==> src/rtl/writeback_stage_buffered_if.sv <==
// Writeback stage bus: MEM-side offer, consumer handshake and retire/head outputs.
// The master side drives instructions in and accepts retirements; the slave is the stage.
interface writeback_stage_buffered_if #(
    parameter int XLEN      = 32,
    parameter int INSTRET_W = 64
);
    logic                 flush_i;
    logic                 valid_mem_i;
    logic                 ready_wb_o;
    logic [31:0]          instr_mem_i;
    logic [2:0]           result_src_mem_i;
    logic [XLEN-1:0]      alu_result_mem_i;
    logic [XLEN-1:0]      reduced_data_mem_i;
    logic [XLEN-1:0]      pc_target_mem_i;
    logic [XLEN-1:0]      pc_plus4_mem_i;
    logic [XLEN-1:0]      imm_ext_mem_i;
    logic [XLEN-1:0]      csr_data_mem_i;
    logic [XLEN-1:0]      csr_result_mem_i;
    logic [11:0]          csr_addr_mem_i;
    logic [4:0]           rd_mem_i;
    logic                 reg_write_mem_i;
    logic                 csr_we_mem_i;
    logic                 valid_wb_o;
    logic                 ready_rf_i;
    logic [31:0]          instr_wb_o;
    logic [XLEN-1:0]      result_wb_o;
    logic [XLEN-1:0]      csr_result_wb_o;
    logic [11:0]          csr_addr_wb_o;
    logic [4:0]           rd_wb_o;
    logic                 reg_write_wb_o;
    logic                 csr_we_wb_o;
    logic                 retire_wb_o;
    logic [INSTRET_W-1:0] instret_o;

    modport master (
        output flush_i, valid_mem_i, instr_mem_i, result_src_mem_i, alu_result_mem_i,
               reduced_data_mem_i, pc_target_mem_i, pc_plus4_mem_i, imm_ext_mem_i,
               csr_data_mem_i, csr_result_mem_i, csr_addr_mem_i, rd_mem_i,
               reg_write_mem_i, csr_we_mem_i, ready_rf_i,
        input  ready_wb_o, valid_wb_o, instr_wb_o, result_wb_o, csr_result_wb_o,
               csr_addr_wb_o, rd_wb_o, reg_write_wb_o, csr_we_wb_o, retire_wb_o, instret_o
    );

    modport slave (
        input  flush_i, valid_mem_i, instr_mem_i, result_src_mem_i, alu_result_mem_i,
               reduced_data_mem_i, pc_target_mem_i, pc_plus4_mem_i, imm_ext_mem_i,
               csr_data_mem_i, csr_result_mem_i, csr_addr_mem_i, rd_mem_i,
               reg_write_mem_i, csr_we_mem_i, ready_rf_i,
        output ready_wb_o, valid_wb_o, instr_wb_o, result_wb_o, csr_result_wb_o,
               csr_addr_wb_o, rd_wb_o, reg_write_wb_o, csr_we_wb_o, retire_wb_o, instret_o
    );
endinterface

==> src/rtl/writeback_stage_buffered.sv <==
// In-order retire FIFO between MEM and the register file / CSR port, result select resolved on enqueue.
// Latency: entry pushed on edge N is presented at the head after N (no MEM->WB bypass).
// Backpressure: ready_wb_o = not full, from state only; full with a same-cycle pop still refuses the push.
module writeback_stage_buffered #(
    parameter int XLEN      = 32,
    parameter int DEPTH     = 2,
    parameter int INSTRET_W = 64
) (
    input  logic                      clk_i,
    input  logic                      reset_n_i,
    writeback_stage_buffered_if.slave wb
);
    localparam logic [2:0] RESULT_ALU      = 3'd0;
    localparam logic [2:0] RESULT_MEM_DATA = 3'd1;
    localparam logic [2:0] RESULT_PCPLUS4  = 3'd2;
    localparam logic [2:0] RESULT_PCTARGET = 3'd3;
    localparam logic [2:0] RESULT_IMM_EXT  = 3'd4;
    localparam logic [2:0] RESULT_CSR      = 3'd5;

    localparam int PW = $clog2(DEPTH);
    localparam logic [PW:0] FULL = (PW+1)'(DEPTH);

    typedef struct packed {
        logic [31:0]     instr;
        logic [XLEN-1:0] result;
        logic [XLEN-1:0] csr_result;
        logic [11:0]     csr_addr;
        logic [4:0]      rd;
        logic            reg_write;
        logic            csr_we;
    } entry_t;

    entry_t          mem [DEPTH];
    entry_t          push_ent;
    entry_t          head;
    logic [PW-1:0]   wr_ptr;
    logic [PW-1:0]   rd_ptr;
    logic [PW:0]     count;
    logic            push;
    logic            pop;

    assign wb.ready_wb_o = (count != FULL);
    assign wb.valid_wb_o = (count != '0);
    assign push = wb.valid_mem_i & wb.ready_wb_o & ~wb.flush_i;
    assign pop  = wb.valid_wb_o & wb.ready_rf_i & ~wb.flush_i;

    always_comb begin
        push_ent            = '0;
        push_ent.instr      = wb.instr_mem_i;
        push_ent.csr_result = wb.csr_result_mem_i;
        push_ent.csr_addr   = wb.csr_addr_mem_i;
        push_ent.rd         = wb.rd_mem_i;
        push_ent.reg_write  = wb.reg_write_mem_i;
        push_ent.csr_we     = wb.csr_we_mem_i;
        case (wb.result_src_mem_i)
            RESULT_ALU:      push_ent.result = wb.alu_result_mem_i;
            RESULT_MEM_DATA: push_ent.result = wb.reduced_data_mem_i;
            RESULT_PCPLUS4:  push_ent.result = wb.pc_plus4_mem_i;
            RESULT_PCTARGET: push_ent.result = wb.pc_target_mem_i;
            RESULT_IMM_EXT:  push_ent.result = wb.imm_ext_mem_i;
            RESULT_CSR:      push_ent.result = wb.csr_data_mem_i;
            default:         push_ent.result = '0;
        endcase
    end

    // Storage is deliberately not reset; valid_wb_o masks stale contents.
    always_ff @(posedge clk_i) begin
        if (push)
            mem[wr_ptr] <= push_ent;
    end

    always_ff @(posedge clk_i or negedge reset_n_i) begin
        if (!reset_n_i) begin
            wr_ptr       <= '0;
            rd_ptr       <= '0;
            count        <= '0;
            wb.instret_o <= '0;
        end else if (wb.flush_i) begin
            wr_ptr <= '0;
            rd_ptr <= '0;
            count  <= '0;
        end else begin
            if (push)
                wr_ptr <= wr_ptr + PW'(1);
            if (pop) begin
                rd_ptr       <= rd_ptr + PW'(1);
                wb.instret_o <= wb.instret_o + INSTRET_W'(1);
            end
            case ({push, pop})
                2'b10:   count <= count + (PW+1)'(1);
                2'b01:   count <= count - (PW+1)'(1);
                default: count <= count;
            endcase
        end
    end

    assign head               = mem[rd_ptr];
    assign wb.instr_wb_o      = head.instr;
    assign wb.result_wb_o     = head.result;
    assign wb.csr_result_wb_o = head.csr_result;
    assign wb.csr_addr_wb_o   = head.csr_addr;
    assign wb.rd_wb_o         = head.rd;
    assign wb.reg_write_wb_o  = wb.valid_wb_o & head.reg_write & (head.rd != 5'd0);
    assign wb.csr_we_wb_o     = wb.valid_wb_o & head.csr_we;
    assign wb.retire_wb_o     = pop;
endmodule
==> src/flat_wrapper.sv <==
// flat-port wrapper written by rule: the top's interface ports become plain ports
module writeback_stage_buffered_flat 
#(
    parameter int XLEN      = 32,
    parameter int DEPTH     = 2,
    parameter int INSTRET_W = 64
)
  (clk_i, reset_n_i, wb_flush_i, wb_valid_mem_i, wb_instr_mem_i, wb_result_src_mem_i, wb_alu_result_mem_i, wb_reduced_data_mem_i, wb_pc_target_mem_i, wb_pc_plus4_mem_i, wb_imm_ext_mem_i, wb_csr_data_mem_i, wb_csr_result_mem_i, wb_csr_addr_mem_i, wb_rd_mem_i, wb_reg_write_mem_i, wb_csr_we_mem_i, wb_ready_rf_i, wb_ready_wb_o, wb_valid_wb_o, wb_instr_wb_o, wb_result_wb_o, wb_csr_result_wb_o, wb_csr_addr_wb_o, wb_rd_wb_o, wb_reg_write_wb_o, wb_csr_we_wb_o, wb_retire_wb_o, wb_instret_o);
  writeback_stage_buffered_if #(.XLEN(XLEN), .INSTRET_W(INSTRET_W)) wb_i ();
  input  logic clk_i;
  input  logic reset_n_i;
  input wire logic [$bits(wb_i.flush_i)-1:0] wb_flush_i;
  input wire logic [$bits(wb_i.valid_mem_i)-1:0] wb_valid_mem_i;
  input wire logic [$bits(wb_i.instr_mem_i)-1:0] wb_instr_mem_i;
  input wire logic [$bits(wb_i.result_src_mem_i)-1:0] wb_result_src_mem_i;
  input wire logic [$bits(wb_i.alu_result_mem_i)-1:0] wb_alu_result_mem_i;
  input wire logic [$bits(wb_i.reduced_data_mem_i)-1:0] wb_reduced_data_mem_i;
  input wire logic [$bits(wb_i.pc_target_mem_i)-1:0] wb_pc_target_mem_i;
  input wire logic [$bits(wb_i.pc_plus4_mem_i)-1:0] wb_pc_plus4_mem_i;
  input wire logic [$bits(wb_i.imm_ext_mem_i)-1:0] wb_imm_ext_mem_i;
  input wire logic [$bits(wb_i.csr_data_mem_i)-1:0] wb_csr_data_mem_i;
  input wire logic [$bits(wb_i.csr_result_mem_i)-1:0] wb_csr_result_mem_i;
  input wire logic [$bits(wb_i.csr_addr_mem_i)-1:0] wb_csr_addr_mem_i;
  input wire logic [$bits(wb_i.rd_mem_i)-1:0] wb_rd_mem_i;
  input wire logic [$bits(wb_i.reg_write_mem_i)-1:0] wb_reg_write_mem_i;
  input wire logic [$bits(wb_i.csr_we_mem_i)-1:0] wb_csr_we_mem_i;
  input wire logic [$bits(wb_i.ready_rf_i)-1:0] wb_ready_rf_i;
  output wire logic [$bits(wb_i.ready_wb_o)-1:0] wb_ready_wb_o;
  output wire logic [$bits(wb_i.valid_wb_o)-1:0] wb_valid_wb_o;
  output wire logic [$bits(wb_i.instr_wb_o)-1:0] wb_instr_wb_o;
  output wire logic [$bits(wb_i.result_wb_o)-1:0] wb_result_wb_o;
  output wire logic [$bits(wb_i.csr_result_wb_o)-1:0] wb_csr_result_wb_o;
  output wire logic [$bits(wb_i.csr_addr_wb_o)-1:0] wb_csr_addr_wb_o;
  output wire logic [$bits(wb_i.rd_wb_o)-1:0] wb_rd_wb_o;
  output wire logic [$bits(wb_i.reg_write_wb_o)-1:0] wb_reg_write_wb_o;
  output wire logic [$bits(wb_i.csr_we_wb_o)-1:0] wb_csr_we_wb_o;
  output wire logic [$bits(wb_i.retire_wb_o)-1:0] wb_retire_wb_o;
  output wire logic [$bits(wb_i.instret_o)-1:0] wb_instret_o;
  assign wb_i.flush_i = wb_flush_i;
  assign wb_i.valid_mem_i = wb_valid_mem_i;
  assign wb_i.instr_mem_i = wb_instr_mem_i;
  assign wb_i.result_src_mem_i = wb_result_src_mem_i;
  assign wb_i.alu_result_mem_i = wb_alu_result_mem_i;
  assign wb_i.reduced_data_mem_i = wb_reduced_data_mem_i;
  assign wb_i.pc_target_mem_i = wb_pc_target_mem_i;
  assign wb_i.pc_plus4_mem_i = wb_pc_plus4_mem_i;
  assign wb_i.imm_ext_mem_i = wb_imm_ext_mem_i;
  assign wb_i.csr_data_mem_i = wb_csr_data_mem_i;
  assign wb_i.csr_result_mem_i = wb_csr_result_mem_i;
  assign wb_i.csr_addr_mem_i = wb_csr_addr_mem_i;
  assign wb_i.rd_mem_i = wb_rd_mem_i;
  assign wb_i.reg_write_mem_i = wb_reg_write_mem_i;
  assign wb_i.csr_we_mem_i = wb_csr_we_mem_i;
  assign wb_i.ready_rf_i = wb_ready_rf_i;
  assign wb_ready_wb_o = wb_i.ready_wb_o;
  assign wb_valid_wb_o = wb_i.valid_wb_o;
  assign wb_instr_wb_o = wb_i.instr_wb_o;
  assign wb_result_wb_o = wb_i.result_wb_o;
  assign wb_csr_result_wb_o = wb_i.csr_result_wb_o;
  assign wb_csr_addr_wb_o = wb_i.csr_addr_wb_o;
  assign wb_rd_wb_o = wb_i.rd_wb_o;
  assign wb_reg_write_wb_o = wb_i.reg_write_wb_o;
  assign wb_csr_we_wb_o = wb_i.csr_we_wb_o;
  assign wb_retire_wb_o = wb_i.retire_wb_o;
  assign wb_instret_o = wb_i.instret_o;
  writeback_stage_buffered #(.XLEN(XLEN), .DEPTH(DEPTH), .INSTRET_W(INSTRET_W)) u_core (.clk_i(clk_i), .reset_n_i(reset_n_i), .wb(wb_i));
endmodule
==> config.mk <==
export PLATFORM = asap7
export DESIGN_NAME = writeback_stage_buffered_flat
export DESIGN_NICKNAME = d
export VERILOG_FILES = /design/src/rtl/writeback_stage_buffered_if.sv /design/src/rtl/writeback_stage_buffered.sv /design/src/flat_wrapper.sv
export SDC_FILE = /design/constraint.sdc
export NUM_CORES = 1
export LEC_CHECK = 0
export ABC_AREA = 0
export BUFFER_PORTS_ARGS = -buffer_cell BUFx2_ASAP7_75t_R
export CAP_MARGIN = 20
export CORE_MARGIN = 1
export CORE_UTILIZATION = 55
export CORNER = TC
export CTS_BUF_LIST = BUFx4_ASAP7_75t_R BUFx8_ASAP7_75t_R
export DETAILED_ROUTE_END_ITERATION = 10
export GPL_TIMING_DRIVEN = 0
export PLACE_DENSITY = 0.84
export SYNTH_ARGS = -nofsm -noshare
export SYNTH_HDL_FRONTEND = slang
export SYNTH_SLANG_ARGS = --single-unit
==> constraint.sdc <==
# times in ps, capacitances in fF
create_clock -name clk_i -period 900 [get_ports clk_i]
set_input_delay 180 -clock clk_i [delete_from_list [all_inputs] [get_ports clk_i]]
set_output_delay 180 -clock clk_i [all_outputs]
set_load 2 [all_outputs]
==> run summary <==
The logs give 0.693 for the max-slew headroom at the worst pin and 100 ps for the clock latency at the later pin of the worst-skew pair. The overall routing resource usage is 0.145. The via count of the first global-routing pass was 17,000.

The number of hold buffers added after CTS was 0. The overall overflow remaining after global route was 0; the setup clock skew after layout was 10.5 ps. The area share of fa/ha/maj cells after synthesis works out to 0. The final net count is 2,546, and the area share of xor/xnor cells in the synthesized design is 0.0470. The filler cells instantiated in the layout total 2,064. 0 antenna diodes ended up in the layout. After floorplanning, the core was divided into 73 placement rows. The core region is 392 µm². The routed wirelength normalized by instance count is 2.44 µm.

The number of post-CTS setup repair buffers was 0. The fraction of the mapped netlist area in compound gates came out at 0.222. For the M4 wire length, the log shows 935 µm. The run gives 720 ps as the required time at the endpoint of the critical path. The async set-reset flop share out of synthesis came out at 0.228. For the post-route setup TNS, the log shows 0 ps.

The logs give 0.389 mW for the switching power summed over all nets and 269 µm² for the post-route cell area. The floorplan step set the die height to 21.9 µm. From synthesis to final layout, the design area changed by 23.2%. The slowest stage of the critical path is the DFFASRHQNx1 cell. The critical path in this run is classified as flop to primary output. The number of warnings issued by yosys came out at 1. The proportion of power drawn by flip-flops and latches was 0.443; the placed cell area was 259 µm².

For the first-pass iteration count of the detailed router, the log shows 4. The relative contribution of the clock network to total power is 0.243. The routed design uses 2670 µm of M3 wire. The number of ports placed on the die boundary is 465, and the die width is 21.9 µm. The die covers 480 µm². The final period demand of the worst path is 578 ps, and the depth of the worst hold-timing path is 2. For the number of buffers created by CTS, the log shows 36.

Final antenna-violating net count: 0. The number of distinct standard cells referenced by the synthesized netlist came out at 26. The utilization after layout was 0.686. The timing-limited maximum frequency was 1730 MHz. The critical path starts at u_core.rd_ptr. The signal on the critical path passes through BUFx2 -> BUFx2 -> BUFx2 -> BUFx2 -> NAND2x1 -> OA21x2 -> BUFx2.

Setup repair after global routing left no endpoint under its margin. The post-cts resize count was 0; the total standard cell area after synthesis was 218 µm². The run gives 0.426 as the part of the Yosys area used for sequential elements.

In this run the register-to-register setup slack is 541 ps. The arrival time of the worst setup path is 398 ps. The total vias in the final route is 18,000, and the path depth of the worst reg2reg path is 6. The H-tree generated during clock tree synthesis spans 2 levels. The effective utilization at floorplan is 0.557, and the highest ir drop seen on vdd is 1740 µV. The simple logic cell fraction of the synthesized area was 0.231.

The clock transition at the registers of the reported paths works out to 15 ps. TritonCTS built the clock tree. The internal power of the cells is 0.929 mW. The fraction of the cycle the final worst path needs works out to 0.643. Clock tree synthesis found a total of 298 sinks. The clock root buffer master is BUFx4. The tools report the startpoint of the most critical register-to-register path as u_core.count[0]. The flow ran to the end, and the final reports show no timing, DRC or antenna violations. The switching power share of the total was 0.295; the ratio of cells with drive above 1 in the final layout was 0.453. The tools report the kind of end point of the critical path as a primary output. The worst min-delay path class is flop to flop.

The first global-routing pass estimated 8950 µm of wire. The detailed-routing wirelength on M2 was 1970 µm; the highest cell delay on the worst timing path was 56 ps. In this design, the critical path's most frequently occurring cell is BUFx2.

The main combinational cell family by area after synthesis is simple AND/OR/NAND/NOR gates. The tools report the weighted congestion at the end of routability-driven global placement as 0.622. Detailed-route vias per instance: 7.40.

Power density normalized to cell area: 4910 nW/µm². The path with the worst hold slack has its endpoint at u_core.mem[1][22]. The worst hold margin is 65.1 ps.

For this block, the initial DRC count from the detailed router was 345. The post-synthesis register bit count was 298. Wires add up to 5930 µm.

For the combinational group share of total power, the log shows 0.314. Overall power consumption after layout is estimated at 1.32 mW. The run gives 69 as the maximum number of pins on one net before global-route repair.

The tools report the count of unresolved DRC violations after routing as 0. The worst min-delay path startpoint is u_core.mem[1][22]. The worst-path maximum fanout is 10.

The most used flip-flop cell after synthesis is DFFHQNx1. Setup violations remaining at the end of the flow were counted as 0. The logs give 0 for the count of pins over their slew limit and 0 for the total count of hold-check failures in the final report.

The run gives 3 as the maximum clock path buffer count. The leakage power of the design came out at 217 nW. The worst register-to-register path ends at u_core.wb.instret_o[36].

The critical path launch point type was a flop. The max capacitance violation total was 0; the transition time at the pin with the least slew margin was 98.2 ps. Detailed placement ended at an HPWL of 4630 µm.

During placement, the flow inserted port buffers numbering 463. Mean area per synthesized cell: 0.129 µm². Synthesis produced 1,693 cells.
==> critical path: cells and delay by family, from the launching register on <==
family | cells | cell delay (ps)
buffers and inverters | 5 | 187
flip-flops | 1 | 56
AO/OA/AOI/OAI | 1 | 25
AND/OR/NAND/NOR | 1 | 24
==> power by group through the flow <==
stage | logic, mW | registers, mW | clock network, mW
3_3_place_gp | 0.406 | 0.593 | 0
4_1_cts | 0.413 | 0.584 | 0.322
2_1_floorplan | 0.302 | 0.589 | 0
5_1_grt | 0.433 | 0.589 | 0.334
6_report | 0.413 | 0.584 | 0.321
3_5_place_dp | 0.411 | 0.595 | 0
==> per-layer routing <==
metal / GRT usage / up-vias / share of wire
M1: - / 6713 / -
M2: 0.318 / 9402 / 0.33
M3: 0.278 / 1540 / 0.45
M4: 0.0675 / 334 / 0.16
M5: 0.0528 / 0 / 0.061
M6: 0 / 0 / 0
M7: 0 / - / 0
==> per-stage QoR <==
stage	setup slack, ps	cells
global route	300	2432
global placement	424	2369
finish	322	2432
detailed placement	422	2369
CTS	315	2430
floorplan	482	1760
==> worst max path at each step <==
stage                         endpoint  slack, ps  cells after the start
2_1_floorplan           wb_retire_wb_o        482                      2
3_3_place_gp    wb_csr_result_wb_o[31]        424                      7
3_5_place_dp   u_core.wb.instret_o[60]        422                      7
4_1_cts         wb_csr_result_wb_o[29]        315                      7
5_1_grt         wb_csr_result_wb_o[28]        300                      7
6_report             wb_result_wb_o[8]        322                      7
==> cell usage after synthesis (all sizes together) (45+ instances only) <==
master,instances,share of area
OA21,179,0.084
AO21,220,0.088
DFFHQN,230,0.31
XNOR2,63,0.047
INV,190,0.038
BUF,105,0.035
OR4,45,0.021
OR3,52,0.021
DFFASRHQN,68,0.12
NAND2,177,0.071
AND2,136,0.055
NOR2,95,0.038
==> cell usage in the layout, fill, tap and decap left out <==
cell,count
DFFASRHQNx1,68
OA21x2,179
INVx1,190
BUFx8,40
BUFx2,565
AO221x1,11
NAND2x1,177
OR4x2,1
OAI21x1,4
AO22x1,28
OR4x1,44
BUFx12f,1
AO32x1,15
AND3x1,7
INVx2,4
TIEHIx1,68
BUFx4,16
XNOR2x2,53
OR5x1,30
OR2x2,16
OA211x2,2
AO222x2,18
AO21x1,220
XNOR2x1,10
OR3x1,52
AOI21x1,1
BUFx3,3
NOR2x1,95
AND2x2,136
INVx6,1
BUFx16f,1
DFFHQNx1,230
==> cell families after synthesis <==
kind of cell | after synthesis
simple gates | 558
compound gates | 478
flops | 298
buf+inv | 295
xor+xnor | 63
other cells | 1
==> state kept, by name, summed over array words and instances (netlist names) <==
name / count
u_core.rd_ptr: 1
u_core.wr_ptr: 1
u_core.wb.instret_o: 64
u_core.count: 2
u_core.mem: 230
==> layout make-up <==
class	count	area [µm²]	area share
clock buffer	56	8.63	0.0321
multi-input combinational	1099	109	0.406
timing repair buffer	465	34.3	0.128
tie	68	2.97	0.0111
tap	146	4.26	0.0159
buffer	105	7.70	0.0287
sequential	298	92.8	0.346
inverter	190	8.31	0.0309
clock inverter	5	0.350	0.00130
Power figures use the tool's default switching activity.
